[src/rtl/seg7_pkg.sv]
// Shared 7-segment definitions: active-low patterns, recovered-code payload and pattern-to-hex encoder.
package seg7_pkg;

  localparam logic [6:0] SEG_0     = 7'h40;
  localparam logic [6:0] SEG_1     = 7'h79;
  localparam logic [6:0] SEG_2     = 7'h24;
  localparam logic [6:0] SEG_3     = 7'h30;
  localparam logic [6:0] SEG_4     = 7'h19;
  localparam logic [6:0] SEG_5     = 7'h12;
  localparam logic [6:0] SEG_6     = 7'h02;
  localparam logic [6:0] SEG_7     = 7'h78;
  localparam logic [6:0] SEG_8     = 7'h00;
  localparam logic [6:0] SEG_9     = 7'h18;
  localparam logic [6:0] SEG_A     = 7'h08;
  localparam logic [6:0] SEG_B     = 7'h03;
  localparam logic [6:0] SEG_C     = 7'h46;
  localparam logic [6:0] SEG_D     = 7'h21;
  localparam logic [6:0] SEG_E     = 7'h06;
  localparam logic [6:0] SEG_F     = 7'h0E;
  localparam logic [6:0] SEG_BLANK = 7'h7F;

  typedef struct packed {
    logic       blank;
    logic       ok;
    logic [3:0] hex;
  } seg7_code_t;

  // Blank is a legal code with hex 0; anything not in the table is flagged not-ok.
  function automatic seg7_code_t seg7_encode(input logic [6:0] seg_n);
    seg7_code_t c;
    c = '{blank: 1'b0, ok: 1'b1, hex: 4'h0};
    case (seg_n)
      SEG_0:     c.hex = 4'h0;
      SEG_1:     c.hex = 4'h1;
      SEG_2:     c.hex = 4'h2;
      SEG_3:     c.hex = 4'h3;
      SEG_4:     c.hex = 4'h4;
      SEG_5:     c.hex = 4'h5;
      SEG_6:     c.hex = 4'h6;
      SEG_7:     c.hex = 4'h7;
      SEG_8:     c.hex = 4'h8;
      SEG_9:     c.hex = 4'h9;
      SEG_A:     c.hex = 4'hA;
      SEG_B:     c.hex = 4'hB;
      SEG_C:     c.hex = 4'hC;
      SEG_D:     c.hex = 4'hD;
      SEG_E:     c.hex = 4'hE;
      SEG_F:     c.hex = 4'hF;
      SEG_BLANK: c.blank = 1'b1;
      default:   c.ok = 1'b0;
    endcase
    return c;
  endfunction

endpackage

[src/rtl/seg7_scan_capture_if.sv]
// Multiplexed 7-segment display bus plus the recovered per-digit result bus.
interface seg7_scan_capture_if #(
  parameter int unsigned NUM_DIGITS = 6
);
  localparam int unsigned IDX_W = $clog2(NUM_DIGITS);

  logic [6:0]              seg_n_i;
  logic [NUM_DIGITS-1:0]   an_n_i;
  logic [4*NUM_DIGITS-1:0] digit_o;
  logic [NUM_DIGITS-1:0]   blank_o;
  logic [NUM_DIGITS-1:0]   valid_o;
  logic                    upd_o;
  logic [IDX_W-1:0]        upd_idx_o;
  logic                    err_o;
  logic [IDX_W-1:0]        err_idx_o;

  modport master (
    output seg_n_i, an_n_i,
    input  digit_o, blank_o, valid_o, upd_o, upd_idx_o, err_o, err_idx_o
  );

  modport slave (
    input  seg_n_i, an_n_i,
    output digit_o, blank_o, valid_o, upd_o, upd_idx_o, err_o, err_idx_o
  );
endinterface

[src/rtl/seg7_hex_encode.sv]
// Combinational lookup of an active-low segment pattern into a recovered hex code.
module seg7_hex_encode
  import seg7_pkg::*;
(
  input  logic [6:0] seg_n,
  output seg7_code_t code_c
);
  assign code_c = seg7_encode(seg_n);
endmodule

[src/rtl/seg7_scan_capture.sv]
// Recovers the hex value on each digit of a scanned active-low 7-seg bus and commits it once stable.
module seg7_scan_capture
  import seg7_pkg::*;
#(
  parameter int unsigned NUM_DIGITS    = 6,
  parameter int unsigned SETTLE_CYCLES = 4,
  parameter int unsigned STABLE_SCANS  = 3
) (
  input logic               clk,
  input logic               rst_n,
  seg7_scan_capture_if.slave bus
);
  localparam int unsigned IDX_W   = $clog2(NUM_DIGITS);
  localparam int unsigned SYNC_W  = NUM_DIGITS + 7;
  localparam int unsigned CNT_W   = $clog2(SETTLE_CYCLES + 1);
  localparam int unsigned MATCH_W = $clog2(STABLE_SCANS + 1);

  logic [SYNC_W-1:0]     sync1_q, sync2_q, prev_q;
  logic [CNT_W-1:0]      settle_q;
  logic [NUM_DIGITS-1:0] an_act_c;
  logic [6:0]            seg_c;
  logic                  onehot_c, stable_c, sample_c, commit_c;
  logic [IDX_W-1:0]      idx_c;
  seg7_code_t            code_c;
  logic [4:0]            cur_c;
  logic [MATCH_W-1:0]    match_nxt_c;

  logic [4:0]            last_q  [NUM_DIGITS];
  logic [MATCH_W-1:0]    match_q [NUM_DIGITS];
  logic [3:0]            hex_q   [NUM_DIGITS];
  logic [NUM_DIGITS-1:0] blank_q, valid_q;
  logic                  upd_q, err_q;
  logic [IDX_W-1:0]      upd_idx_q, err_idx_q;
  logic [4*NUM_DIGITS-1:0] digit_c;

  // Two-stage synchronizer plus one history stage for the dwell-stability compare.
  always_ff @(posedge clk or negedge rst_n) begin
    if (!rst_n) begin
      sync1_q <= '1;
      sync2_q <= '1;
      prev_q  <= '1;
    end else begin
      sync1_q <= {bus.an_n_i, bus.seg_n_i};
      sync2_q <= sync1_q;
      prev_q  <= sync2_q;
    end
  end

  assign an_act_c = ~sync2_q[SYNC_W-1:7];
  assign seg_c    = sync2_q[6:0];
  assign onehot_c = (|an_act_c) && !(|(an_act_c & (an_act_c - NUM_DIGITS'(1))));
  assign stable_c = (sync2_q == prev_q) && onehot_c;
  // One sample per dwell: only on the cycle the settle count reaches its target.
  assign sample_c = stable_c && (settle_q == CNT_W'(SETTLE_CYCLES - 1));

  always_ff @(posedge clk or negedge rst_n) begin
    if (!rst_n) begin
      settle_q <= '0;
    end else if (!stable_c) begin
      settle_q <= '0;
    end else if (settle_q != CNT_W'(SETTLE_CYCLES)) begin
      settle_q <= settle_q + CNT_W'(1);
    end
  end

  always_comb begin
    idx_c = '0;
    for (int k = 0; k < NUM_DIGITS; k++) begin
      if (an_act_c[k]) idx_c = IDX_W'(k);
    end
  end

  seg7_hex_encode u_enc (
    .seg_n  (seg_c),
    .code_c (code_c)
  );

  always_comb begin
    cur_c       = {code_c.blank, code_c.hex};
    match_nxt_c = MATCH_W'(1);
    if (cur_c == last_q[idx_c]) begin
      match_nxt_c = (match_q[idx_c] == MATCH_W'(STABLE_SCANS)) ? match_q[idx_c]
                                                              : match_q[idx_c] + MATCH_W'(1);
    end
    commit_c = sample_c && code_c.ok && (match_nxt_c == MATCH_W'(STABLE_SCANS)) &&
               (!valid_q[idx_c] || (cur_c != {blank_q[idx_c], hex_q[idx_c]}));
  end

  always_ff @(posedge clk or negedge rst_n) begin
    if (!rst_n) begin
      for (int k = 0; k < NUM_DIGITS; k++) begin
        last_q[k]  <= '0;
        match_q[k] <= '0;
        hex_q[k]   <= '0;
      end
      blank_q   <= '0;
      valid_q   <= '0;
      upd_q     <= 1'b0;
      err_q     <= 1'b0;
      upd_idx_q <= '0;
      err_idx_q <= '0;
    end else begin
      upd_q <= 1'b0;
      err_q <= 1'b0;
      if (sample_c) begin
        if (!code_c.ok) begin
          err_q          <= 1'b1;
          err_idx_q      <= idx_c;
          match_q[idx_c] <= '0;
        end else begin
          last_q[idx_c]  <= cur_c;
          match_q[idx_c] <= match_nxt_c;
          if (commit_c) begin
            hex_q[idx_c]   <= code_c.hex;
            blank_q[idx_c] <= code_c.blank;
            valid_q[idx_c] <= 1'b1;
            upd_q          <= 1'b1;
            upd_idx_q      <= idx_c;
          end
        end
      end
    end
  end

  always_comb begin
    digit_c = '0;
    for (int k = 0; k < NUM_DIGITS; k++) digit_c[4*k +: 4] = hex_q[k];
  end

  assign bus.digit_o   = digit_c;
  assign bus.blank_o   = blank_q;
  assign bus.valid_o   = valid_q;
  assign bus.upd_o     = upd_q;
  assign bus.upd_idx_o = upd_idx_q;
  assign bus.err_o     = err_q;
  assign bus.err_idx_o = err_idx_q;

endmodule

[src/flat_wrapper.sv]
// flat-port wrapper written by rule: the top's interface ports become plain ports
module seg7_scan_capture_flat import seg7_pkg::*;
#(
  parameter int unsigned NUM_DIGITS    = 6,
  parameter int unsigned SETTLE_CYCLES = 4,
  parameter int unsigned STABLE_SCANS  = 3
)
  (clk, rst_n, bus_seg_n_i, bus_an_n_i, bus_digit_o, bus_blank_o, bus_valid_o, bus_upd_o, bus_upd_idx_o, bus_err_o, bus_err_idx_o);
  seg7_scan_capture_if #(.NUM_DIGITS(NUM_DIGITS)) bus_i ();
  input logic clk;
  input logic rst_n;
  input wire logic [$bits(bus_i.seg_n_i)-1:0] bus_seg_n_i;
  input wire logic [$bits(bus_i.an_n_i)-1:0] bus_an_n_i;
  output wire logic [$bits(bus_i.digit_o)-1:0] bus_digit_o;
  output wire logic [$bits(bus_i.blank_o)-1:0] bus_blank_o;
  output wire logic [$bits(bus_i.valid_o)-1:0] bus_valid_o;
  output wire logic [$bits(bus_i.upd_o)-1:0] bus_upd_o;
  output wire logic [$bits(bus_i.upd_idx_o)-1:0] bus_upd_idx_o;
  output wire logic [$bits(bus_i.err_o)-1:0] bus_err_o;
  output wire logic [$bits(bus_i.err_idx_o)-1:0] bus_err_idx_o;
  assign bus_i.seg_n_i = bus_seg_n_i;
  assign bus_i.an_n_i = bus_an_n_i;
  assign bus_digit_o = bus_i.digit_o;
  assign bus_blank_o = bus_i.blank_o;
  assign bus_valid_o = bus_i.valid_o;
  assign bus_upd_o = bus_i.upd_o;
  assign bus_upd_idx_o = bus_i.upd_idx_o;
  assign bus_err_o = bus_i.err_o;
  assign bus_err_idx_o = bus_i.err_idx_o;
  seg7_scan_capture #(.NUM_DIGITS(NUM_DIGITS), .SETTLE_CYCLES(SETTLE_CYCLES), .STABLE_SCANS(STABLE_SCANS)) u_core (.clk(clk), .rst_n(rst_n), .bus(bus_i));
endmodule
[config.mk]
export PLATFORM = asap7
export DESIGN_NAME = seg7_scan_capture_flat
export DESIGN_NICKNAME = d
export VERILOG_FILES = /design/src/rtl/seg7_pkg.sv /design/src/rtl/seg7_scan_capture_if.sv /design/src/rtl/seg7_hex_encode.sv /design/src/rtl/seg7_scan_capture.sv /design/src/flat_wrapper.sv
export SDC_FILE = /design/constraint.sdc
export NUM_CORES = 1
export LEC_CHECK = 0
export BUFFER_PORTS_ARGS = -buffer_cell BUFx3_ASAP7_75t_R
export CAP_MARGIN = 25
export CORE_MARGIN = 1
export CORE_UTILIZATION = 45
export CORNER = BC
export CTS_BUF_LIST = BUFx8_ASAP7_75t_R
export DETAILED_ROUTE_END_ITERATION = 16
export PLACE_DENSITY = 0.67
export SETUP_SLACK_MARGIN = 2.0
export SLEW_MARGIN = 10
export SYNTH_ARGS = -nofsm -noshare
export SYNTH_HDL_FRONTEND = slang
export SYNTH_HIERARCHICAL = 1
export SYNTH_MINIMUM_KEEP_SIZE = 0
export SYNTH_SLANG_ARGS = --single-unit
export TNS_END_PERCENT = 50
[constraint.sdc]
# times in ps, capacitances in fF
create_clock -name clk -period 400 [get_ports clk]
set_input_delay 80 -clock clk [delete_from_list [all_inputs] [get_ports clk]]
set_output_delay 80 -clock clk [all_outputs]
set_load 2 [all_outputs]
---- Word-level counts from Yosys, hierarchy flattened ----
Cells that the tools add are included.
word-level totals
  flip-flop bits (word level) ............. 128
  output and inout port bits .............. 44
  word-level logic and storage cells ...... 127
cells by class
  bitwise gates (word level) .............. 7
  order comparisons ....................... 4
  reductions and logical operators ........ 18
  add/sub/neg operators ................... 3
  muxes and demuxes ....................... 43
  equal/unequal tests ..................... 24
operator list
  cell                  number
  $pmux W4 S15          1
  $eq A7 B7 Y1 const B  5
  $bwmux W30            1
  $bwmux W24            1
  $eq A7 B5 Y1 const B  3
  $eq A7 B6 Y1 const B  3
  $reduce_or A17 Y1     1
  $bmux W5 S3           1
  $demux W5 S3          1
  $mux W5               3
  $eq A7 B2 Y1 const B  2
  $eq A7 B4 Y1 const B  2
  $mux W2               7
  $eq A13 B13 Y1        1
  $and A12 B12 Y12      1
  $bmux W4 S3           1
  $bwmux W12            1
  $demux W4 S3          1
  $mux W12              1
  $mux W3               4
  $mux W4               3
  $not A12 Y12          1
  $reduce_or A6 Y1      2
  $mux W1               11
  30 further kinds      41

---- Logic depth before layout (Yosys ltp) ----
Gate-level depths: netlist (run 1).
  depth after elaboration ................. 19
  depth in mapped cells ................... 18
  mapped depth without buffers ............ 15

---- By module ----
Netlist (run 1), hierarchy kept.
modules (own cells, without submodules)
  module             times used  cells each  area each (µm²)
  seg7_scan_capture  1           669         99.888
  seg7_hex_encode    1           54          5.249

---- Least setup slack after synthesis (run 1) ----
OpenSTA, ideal clock, no wires.
  path kind ............................... flip-flop to flip-flop
  start ................................... reg u_core.sync2_q[3]
  end ..................................... reg u_core.hex_q (netlist bit u_core/bus.digit_o[10])
  arrival time ............................ 403.0 ps
  data required time ...................... 385.3 ps
  library setup time ...................... 14.7 ps
  clock period less this slack ............ 417.7 ps
  path buffers ............................ 3
  stages on the path, launching flop included .. 19
  setup slack ............................. -17.7 ps
  cell sequence ........................... DFFASRHQNx1 INVx1 INVx1 AND3x1 OR3x1 OA211x2 OR3x1 BUFx2 OAI21x1 AO221x1 OA21x2 AND5x1 AND5x1 AND5x2 AND3x1 BUFx6f BUFx12f AND4x1 AO21x2
RTL lines
  item                             RTL line                  source
  from (decl)                      seg7_scan_capture.sv:18   logic [SYNC_W-1:0] sync1_q, sync2_q, prev_q;
  from (signal assigned)           seg7_scan_capture.sv:44   sync2_q <= sync1_q;
  to (signal, indexed assignment)  seg7_scan_capture.sv:114  hex_q[idx_c] <= code_c.hex;
  to (decl)                        seg7_scan_capture.sv:30   logic [3:0] hex_q [NUM_DIGITS];

==> results of run 1 <==
-- metal layers --
metal	GRT usage, %	part of all wire, %
M2	22.9	38
M3	18.6	49
M4	2.76	12
M5	1.82	1.7
M6	0	0
M7	0	0
-- per-stage QoR --
| stage | util [%] | hold slack [ps] | setup slack, ps |
|---|---|---|---|
| after global placement | 51.1 | 30.9 | 10.2 |
| final | 53.8 | 28.3 | 10.0 |
| after detailed placement | 51.1 | 31.2 | 8.07 |
| after floorplan | - | 30.8 | 6.08 |
| after CTS | 53.2 | 26.9 | 4.89 |
| after global routing | 53.8 | 26.0 | 4.60 |
-- what timing repair did --
action,4_1_cts,5_1_grt
endpoints found under the setup margin,0,35
gates resized for setup,0,14
hold buffers,0,0
setup buffers,0,8
-- cell usage in the layout, fill, tap and decap left out, drive strengths merged, types with 28 or more instances in the layout --
cell type and count:
INV 116, NOR2 55, AND2 32, AO21 74
NAND2 28, AND4 33, DFFASRHQN 128, AND3 42
BUF 117, TIEHI 128
-- layout make-up --
cell class              count  area [sq um]  area share [%]
repair buffers            100          9.37            7.57
clock buffers              17          2.97            2.40
multi-input cells         444          47.6            38.4
flip-flops and latches    128          48.5            39.2
inverters                 103          4.72            3.82
clock inverters            15          1.75            1.41
well taps                 112          3.27            2.64
tie cells                 128          5.60            4.52
-- power by group --
part / switching (mW) / internal (mW)
registers: 0.00687 / 0.303
clock network: 0.221 / 0.215
logic: 0.0860 / 0.0522
total: 0.313 / 0.570
-- path summary, 6_finish.rpt --
path	endpoint	slack, ps	cells after the start
max reg2reg	u_core/bus.digit_o[10]	10	16
max in group asynchronous	u_core/sync2_q[9]	234	2
min reg2reg	u_core/sync2_q[3]	29	1
min	u_core/sync1_q[1]	28	1
min in group asynchronous	u_core/bus.upd_idx_o[0]	40	1
max	u_core/bus.digit_o[10]	10	16
-- cells by family after synthesis --
kind of cell | share of synthesized area [%]
AO/OA/AOI/OAI | 21.6
other | 0.0416
XOR/XNOR | 2.29
flip-flops | 46.2
AND/OR/NAND/NOR | 21.2
buffers and inverters | 8.75
-- state kept, by name (all words and copies together) (netlist names) --
register,cells
u_core/sync2_q,13
u_core/sync1_q,13
u_core/last_q,30
u_core/bus.err_o,1
u_core/bus.blank_o,6
u_core/match_q,12
u_core/bus.upd_o,1
u_core/bus.err_idx_o,3
u_core/bus.valid_o,6
u_core/bus.digit_o,24
u_core/settle_q,3
u_core/prev_q,13
u_core/bus.upd_idx_o,3
==> flow_metrics.env, run 1 <==
export IMPL_synth_seq_area_share_pct=46.2
export IMPL_hp_class="in2reg"
export IMPL_core_area_sq_um=230
export IMPL_via_per_inst=7.28
export IMPL_post_route_period_util_pct=97.5
export IMPL_track_usage_pct=9.40
export IMPL_synth_area_leaders="DFFASRHQNx1, AO21x1, NOR2x1"
export IMPL_die_area_sq_um=299
export IMPL_design_area_sq_um=124
export IMPL_htreeDepth=4
export IMPL_drive_above_1_share_pct=29.4
export IMPL_p_leak_nw=63.9
export IMPL_syn2layout_area_growth_pct=17.7
export IMPL_critPathBufInv=3
export IMPL_yosys_area_top_type_share_pct=46.2
export IMPL_drc=0
export IMPL_fp_dieH_um=17.3
export IMPL_hold_start="bus_seg_n_i[1]"
export IMPL_dr_wl_m4_um=274
export IMPL_syn_inst=723
export IMPL_setup_viol=0
export IMPL_drv_slew=0
export IMPL_place_area_sq_um=118
export IMPL_synth_area_per_cell_sq_um=0.145
export IMPL_grt_max_degree=48
export IMPL_crit_required_ps=434
export IMPL_dp_cells=1005
export IMPL_hold_viol=0
export IMPL_synth_area_leader_cell="DFFASRHQNx1"
export IMPL_cp_end_kind="flip-flop"
export IMPL_numCtsBuffers=17
export IMPL_m2_length_um=882
export IMPL_ys_seq_elements=128
export IMPL_fin_skew_ps=4.41
export IMPL_clockRootBuffer="BUFx8"
export IMPL_total_power_uw=884
export IMPL_synth_most_common_cell="DFFASRHQNx1"
export IMPL_outcome="finished clean"
export IMPL_fmax_mhz=2560
export IMPL_slowest_stage="DFFASRHQNx1"
export IMPL_crit_type="reg2reg"
export IMPL_worst_pin_slew_ps=189
export IMPL_netlist_area_sq_um=105
export IMPL_worst_ep_arrival_time_ps=424
export IMPL_fillCellCount=1174
export IMPL_routed_wl_um=2330
export IMPL_die_x_um=17.3
export IMPL_start_kind="flip-flop"
export IMPL_cp_cell_sequence="INVx2 > INVx2 > AND3x1 > OR3x1 > OA211x2 > OR3x1 > OAI21x1 > AO221x1 > OA21x2 > AND5x1 > AND5x1 > AND5x2 > AND3x4 > BUFx10 > AND4x1 > AO21x2"
export IMPL_slew_headroom_pct=40.9
export IMPL_yosys_warnings=34
export IMPL_drt_iter0_drc=235
export IMPL_start_util_pct=45.7
export IMPL_cp_startpoint="u_core/sync2_q[3]"
export IMPL_crit_family="simple AND/OR/NAND/NOR gates"
export IMPL_clk_pin_slew_ps=14
export IMPL_pin_count=59
export IMPL_powerDensity_mw_per_mm2=7140
export IMPL_synthTopCellsByCount="DFFASRHQNx1, INVx1, AO21x1"
export IMPL_synth_ff_type="DFFASRHQNx1"
export IMPL_grt_ovfl_total=0
export IMPL_tns_ps=0
export IMPL_grt_pass1_vias=6671
export IMPL_min_period_ps=390
export IMPL_drv_cap=0
export IMPL_vias=7622
export IMPL_critical_path_max_fanout=14
export IMPL_port_buffer_count=58
export IMPL_yosysUniqueCellTypes=49
export IMPL_rsz0062_at_grt="no"
export IMPL_dr_pass1_iters=4
export IMPL_drtAntennaViolNets=0
export IMPL_antenna_cells=0
export IMPL_grt_pass1_wl_um=3560
export IMPL_r2r_start="u_core/sync2_q[3]"
export IMPL_cts_max_path_buffers=2
export IMPL_fin_nets=937
export IMPL_wl_m3_um=1130
export IMPL_cts_tree="done"
export IMPL_num_rows=56
export IMPL_cpPeakStageDelay_ps=47
export IMPL_gp_congestion=0.599
export IMPL_routedWlPerCell_um=2.22
export IMPL_synth_async_reset_ratio_pct=100
export IMPL_ir_worst_vdd_mv=2.48
export IMPL_stdcell_count=1047
export IMPL_dp_hpwl_um=1650
export IMPL_cts_sinks=128
export IMPL_clk_latency_ps=49
Note: power is estimated with default switching activity, not from simulation.
==> inputs of run 2 (changes only) <==
--- a/config.mk
+++ b/config.mk
@@ -8,13 +8,13 @@
 export BUFFER_PORTS_ARGS = -buffer_cell BUFx3_ASAP7_75t_R
 export CAP_MARGIN = 25
 export CORE_MARGIN = 1
-export CORE_UTILIZATION = 45
+export CORE_UTILIZATION = 50
 export CORNER = BC
 export CTS_BUF_LIST = BUFx8_ASAP7_75t_R
+export CTS_CLUSTER_SIZE = 16
 export DETAILED_ROUTE_END_ITERATION = 16
-export PLACE_DENSITY = 0.67
+export PLACE_DENSITY = 0.73
 export SETUP_SLACK_MARGIN = 2.0
-export SLEW_MARGIN = 10
 export SYNTH_ARGS = -nofsm -noshare
 export SYNTH_HDL_FRONTEND = slang
 export SYNTH_HIERARCHICAL = 1
==> flow_metrics.env, run 2 (synthesis results as in run 1) <==
export IMPL_outcome="finished clean"
export IMPL_grt_pass1_wl_um=3540
export IMPL_powerDensity_mw_per_mm2=7200
export IMPL_die_x_um=16.5
export IMPL_min_period_ps=394
export IMPL_htreeDepth=4
export IMPL_drt_iter0_drc=208
export IMPL_largest_reg_flops=30
export IMPL_slowest_stage="DFFASRHQNx1"
export IMPL_cts_tree="done"
export IMPL_critPathBufInv=2
export IMPL_layout_common_cells="DFFASRHQNx1, TIEHIx1, INVx1"
export IMPL_r2r_start="u_core/sync2_q[3]"
export IMPL_hold_viol=0
export IMPL_crit_family="simple AND/OR/NAND/NOR gates"
export IMPL_critical_path_max_fanout=7
export IMPL_grt_ovfl_total=0
export IMPL_track_usage_pct=10.4
export IMPL_p_leak_nw=64.0
export IMPL_slew_headroom_pct=26.1
export IMPL_cts_max_path_buffers=2
export IMPL_die_area_sq_um=272
export IMPL_start_kind="flip-flop"
export IMPL_numCtsBuffers=17
export IMPL_regMostFlops="u_core/last_q"
export IMPL_drtAntennaViolNets=0
export IMPL_ir_worst_vdd_mv=3.05
export IMPL_cpPeakStageDelay_ps=47
export IMPL_setup_viol=0
export IMPL_place_area_sq_um=118
export IMPL_cp_endpoint="u_core/bus.digit_o[12]"
export IMPL_num_rows=53
export IMPL_start_util_pct=50.8
export IMPL_gp_congestion=0.591
export IMPL_clockRootBuffer="BUFx8"
export IMPL_drv_slew=0
export IMPL_cp_startpoint="u_core/sync2_q[3]"
export IMPL_rrSetupSlack_ps=6
export IMPL_pin_count=59
export IMPL_worst_ep_arrival_time_ps=427
export IMPL_core_area_sq_um=207
export IMPL_post_route_period_util_pct=98.6
export IMPL_rsz0062_at_grt="yes"
export IMPL_rr_worst_depth=15
export IMPL_worst_pin_slew_ps=237
export IMPL_routedWlPerCell_um=2.21
export IMPL_clk_pin_slew_ps=13
export IMPL_tns_ps=0
export IMPL_dr_pass1_iters=4
export IMPL_crit_required_ps=433
export IMPL_clk_latency_ps=49
export IMPL_hp_class="in2reg"
export IMPL_rr_endpoint="u_core/bus.digit_o[12]"
export IMPL_port_buffer_count=58
export IMPL_fin_skew_ps=4.14
export IMPL_routed_wl_um=2290
export IMPL_antenna_cells=0
export IMPL_cts_sinks=128
export IMPL_drc=0
export IMPL_via_per_inst=7.49
export IMPL_dp_hpwl_um=1680
export IMPL_cp_cell_sequence="INVx2 > INVx2 > AND3x1 > OR3x1 > OA211x2 > OR3x1 > OAI21x1 > AO221x1 > OA21x2 > AND5x1 > AND5x1 > AND5x2 > AND4x1 > NAND2x1 > AOI21x1"
export IMPL_fp_dieH_um=16.5
export IMPL_grt_max_degree=64
export IMPL_fin_nets=935
export IMPL_crit_type="reg2reg"
export IMPL_syn2layout_area_growth_pct=17.5
export IMPL_cp_depth=15
export IMPL_design_area_sq_um=124
export IMPL_cp_end_kind="flip-flop"
export IMPL_holdPathStages=1
export IMPL_vias=7787
export IMPL_fmax_mhz=2540
export IMPL_drv_cap=0
export IMPL_grt_pass1_vias=6733
export IMPL_drive_above_1_share_pct=29.0
[run 2: metrics by stage]
stage	setup slack [ps]	cells	hold WS [ps]	util (%)	power [mW]
global placement	10.8	1005	30.9	57.1	0.451
detailed placement	7.75	1005	31.1	57.1	0.452
global route	0.469	1039	25.6	59.6	0.912
CTS	2.18	1037	26.7	59.4	0.890
floorplan	6.08	850	30.8	-	0.423
finish	5.63	1039	28.8	59.6	0.890
[run 2: where the power goes]
part / switching (mW) / internal, mW / leakage, nW
Combinational: 0.0860 / 0.0516 / 46.8
Sequential: 0.00643 / 0.303 / 13.5
Clock: 0.216 / 0.226 / 3.73
Total: 0.308 / 0.581 / 64.0
[run 2: layout make-up]
cell class                      instances  area (sq um)
Clock inverter                         14          1.71
Tap cell                              106          3.09
Timing Repair Buffer                   98          9.19
Tie cell                              128          5.60
Clock buffer                           18          3.15
Fill cell                            1099          83.6
Multi-Input combinational cell        444          47.6
Inverter                              103          4.71
Sequential cell                       128          48.5
[run 2: layer usage]
metal	track usage, %	routed length (um)	vias up
M3	20.5	1110	648
M2	25.8	835	4316
M5	2.66	74	0
M6	0	0	0
M7	0	0	-
M1	-	-	2750
M4	2.32	273	73
[run 2: worst min path at each step]
| stage | start | to | slack (ps) |
|---|---|---|---|
| after floorplan | u_core/sync1_q[0] | u_core/sync2_q[0] | 31 |
| after global placement | u_core/sync1_q[4] | u_core/sync2_q[4] | 31 |
| after detailed placement | u_core/sync1_q[0] | u_core/sync2_q[0] | 31 |
| after CTS | bus_seg_n_i[5] | u_core/sync1_q[5] | 27 |
| after global routing | bus_an_n_i[2] | u_core/sync1_q[9] | 26 |
| final | bus_an_n_i[2] | u_core/sync1_q[9] | 29 |
[run 2: what timing repair did]
item | 4_1_cts | 5_1_grt
gates resized for setup | 0 | 10
endpoints found under the hold margin | 0 | 0
setup buffers | 0 | 1
hold buffers | 0 | 0
endpoints found under the setup margin | 0 | 31
[run 2: worst register-to-register path: stages (launching register included)]
cell and delay, ps:
DFFASRHQNx1 47, INVx2 18, INVx2 12, AND3x1 13, OR3x1 20, OA211x2 25
OR3x1 26, OAI21x1 7, AO221x1 17, OA21x2 16, AND5x1 29, AND5x1 30
AND5x2 31, AND4x1 45, NAND2x1 29, AOI21x1 14
==> inputs of run 3 (changes only) <==
--- a/config.mk
+++ b/config.mk
@@ -17,7 +17,5 @@
 export SETUP_SLACK_MARGIN = 2.0
 export SYNTH_ARGS = -nofsm -noshare
 export SYNTH_HDL_FRONTEND = slang
-export SYNTH_HIERARCHICAL = 1
-export SYNTH_MINIMUM_KEEP_SIZE = 0
 export SYNTH_SLANG_ARGS = --single-unit
 export TNS_END_PERCENT = 50
==> flow_metrics.env, run 3 <==
export IMPL_synth_seq_area_share_pct=47.5
export IMPL_num_rows=52
export IMPL_dp_worst_setup_slack_ps=46.4
export IMPL_drv_slew=0
export IMPL_die_x_um=16.3
export IMPL_hold_viol=0
export IMPL_fin_util_pct=59.4
export IMPL_syn_inst=686
export IMPL_via_per_inst=7.45
export IMPL_clk_pin_slew_ps=16
export IMPL_gp_congestion=0.573
export IMPL_hp_class="in2reg"
export IMPL_start_kind="flip-flop"
export IMPL_cpPeakStageDelay_ps=69
export IMPL_fin_skew_ps=4.37
export IMPL_routedWlPerCell_um=2.27
export IMPL_clockRootBuffer="BUFx8"
export IMPL_total_power_uw=888
export IMPL_port_buffer_count=58
export IMPL_post_route_period_util_pct=92.0
export IMPL_cp_cell_sequence="INVx2 > AND5x1 > OA211x2 > AO21x1 > INVx1 > XNOR2x1 > OR5x1 > BUFx3 > NAND2x2 > OA21x2"
export IMPL_cp_end_kind="flip-flop"
export IMPL_cts_resized=0
export IMPL_tns_ps=0
export IMPL_fin_nets=882
export IMPL_drt_iter0_drc=238
export IMPL_track_usage_pct=10.5
export IMPL_dp_hpwl_um=1660
export IMPL_synth_ff_type="DFFASRHQNx1"
export IMPL_ys_seq_elements=128
export IMPL_grt_ovfl_total=0
export IMPL_crit_type="reg2reg"
export IMPL_min_period_ps=368
export IMPL_clk_latency_ps=49
export IMPL_numCtsBuffers=17
export IMPL_dr_pass1_iters=4
export IMPL_worst_pin_slew_ps=141
export IMPL_core_area_sq_um=200
export IMPL_slew_headroom_pct=56.0
export IMPL_grt_max_degree=37
export IMPL_cts_max_path_buffers=2
export IMPL_cts_hold_buf=0
export IMPL_synth_area_leader_cell="DFFASRHQNx1"
export IMPL_crit_required_ps=433
export IMPL_cts_tree="done"
export IMPL_outcome="finished clean"
export IMPL_cts_setup_buffers=0
export IMPL_start_util_pct=51.1
export IMPL_multi_input_area_sq_um=45.2
export IMPL_fmax_mhz=2720
export IMPL_drive_above_1_share_pct=32.5
export IMPL_fp_dieH_um=16.3
export IMPL_grt_pass1_vias=6646
export IMPL_grt_pass1_wl_um=3520
export IMPL_drtAntennaViolNets=0
export IMPL_critical_path_max_fanout=28
export IMPL_netlist_area_sq_um=102
export IMPL_die_area_sq_um=266
export IMPL_synthTopCellsByCount="DFFASRHQNx1, INVx1, OA21x2"
export IMPL_setup_viol=0
export IMPL_vias=7329
export IMPL_syn2layout_area_growth_pct=16.4
export IMPL_largest_reg_flops=30
export IMPL_powerDensity_mw_per_mm2=7460
export IMPL_antenna_cells=0
export IMPL_worst_ep_arrival_time_ps=401
export IMPL_pin_count=59
export IMPL_layout_common_cells="DFFASRHQNx1, TIEHIx1, INVx1"
export IMPL_htreeDepth=4
export IMPL_cts_sinks=128
export IMPL_drv_cap=0
export IMPL_rsz0062_at_grt="no"
export IMPL_ir_worst_vdd_mv=3.33
export IMPL_slowest_stage="DFFASRHQNx1"
export IMPL_synth_area_per_cell_sq_um=0.149
export IMPL_fillCellCount=1027
export IMPL_p_leak_nw=63.6
export IMPL_yosys_area_top_type_share_pct=47.5
export IMPL_yosysUniqueCellTypes=52
export IMPL_synth_area_leaders="DFFASRHQNx1, OA21x2, AO21x1"
export IMPL_synth_async_reset_ratio_pct=100
export IMPL_synth_most_common_cell="DFFASRHQNx1"
export IMPL_drc=0
export IMPL_routed_wl_um=2240
export IMPL_regMostFlops="u_core.last_q"
export IMPL_yosys_warnings=1
export IMPL_fin_ws_ps=32.2
export IMPL_final_seq_area_sq_um=48.5
run 3: cells by family (layout without fill, tap and decap cells):
kind of cell / count (synthesis) / in the layout / synth area share (%)
other cells: 1 / 128 / 0.0428
simple gates: 191 / 191 / 18.6
buf+inv: 134 / 201 / 8.34
xor+xnor: 16 / 16 / 2.55
compound gates: 216 / 216 / 23.0
flops: 128 / 128 / 47.5
run 3: final timing paths:
| kind | start | to | slack (ps) | cells past startpoint |
|---|---|---|---|---|
| max | u_core.sync2_q[5] | u_core.bus.digit_o[1] | 32 | 10 |
| min | bus_seg_n_i[1] | u_core.sync1_q[1] | 27 | 1 |
| max reg2reg | u_core.sync2_q[5] | u_core.bus.digit_o[1] | 32 | 10 |
| min reg2reg | u_core.sync1_q[6] | u_core.sync2_q[6] | 29 | 1 |
| max in group asynchronous | rst_n | u_core.match_q[1] | 248 | 3 |
| min in group asynchronous | rst_n | u_core.bus.blank_o[0] | 55 | 1 |
run 3: metrics by stage:
stage	cells	instance area, sq um	hold slack [ps]
floorplan	813	108	30.8
global placement	951	113	30.9
detailed placement	952	114	31.2
CTS	984	119	25.5
global route	984	119	24.5
finish	984	119	27.4
run 3: critical path, delay by kind of cell (launching register included):
kind | cells | cell delay, ps
XOR/XNOR | 1 | 19
AND/OR/NAND/NOR | 3 | 89
buffers and inverters | 3 | 80
flip-flops | 1 | 69
AO/OA/AOI/OAI | 3 | 79
run 3: power breakdown:
group,switching [mW],internal [mW],total (mW),leakage (nW)
clock network,0.228,0.230,0.458,3.89
logic,0.0740,0.0432,0.117,46.2
registers,0.00869,0.303,0.312,13.5
run 3: metal layers:
| metal | GRT usage (%) | routed length [um] | vias up | share of wire [%] |
|---|---|---|---|---|
| M1 | - | - | 2591 | - |
| M2 | 23.8 | 773 | 4146 | 35 |
| M3 | 21.8 | 1150 | 537 | 52 |
| M4 | 3.68 | 270 | 52 | 12 |
| M5 | 1.98 | 35 | 3 | 1.6 |
| M6 | 0 | 0 | 0 | 0 |
| M7 | 0 | 0 | - | 0 |
run 3: cell type report:
class / instances / area share, %
clock inverters: 14 / 1.92
multi-input cells: 423 / 38.0
tie cells: 128 / 4.71
inverters: 93 / 3.60
clock buffers: 18 / 2.65
repair buffers: 76 / 5.83
flip-flops and latches: 128 / 40.8
well taps: 104 / 2.55
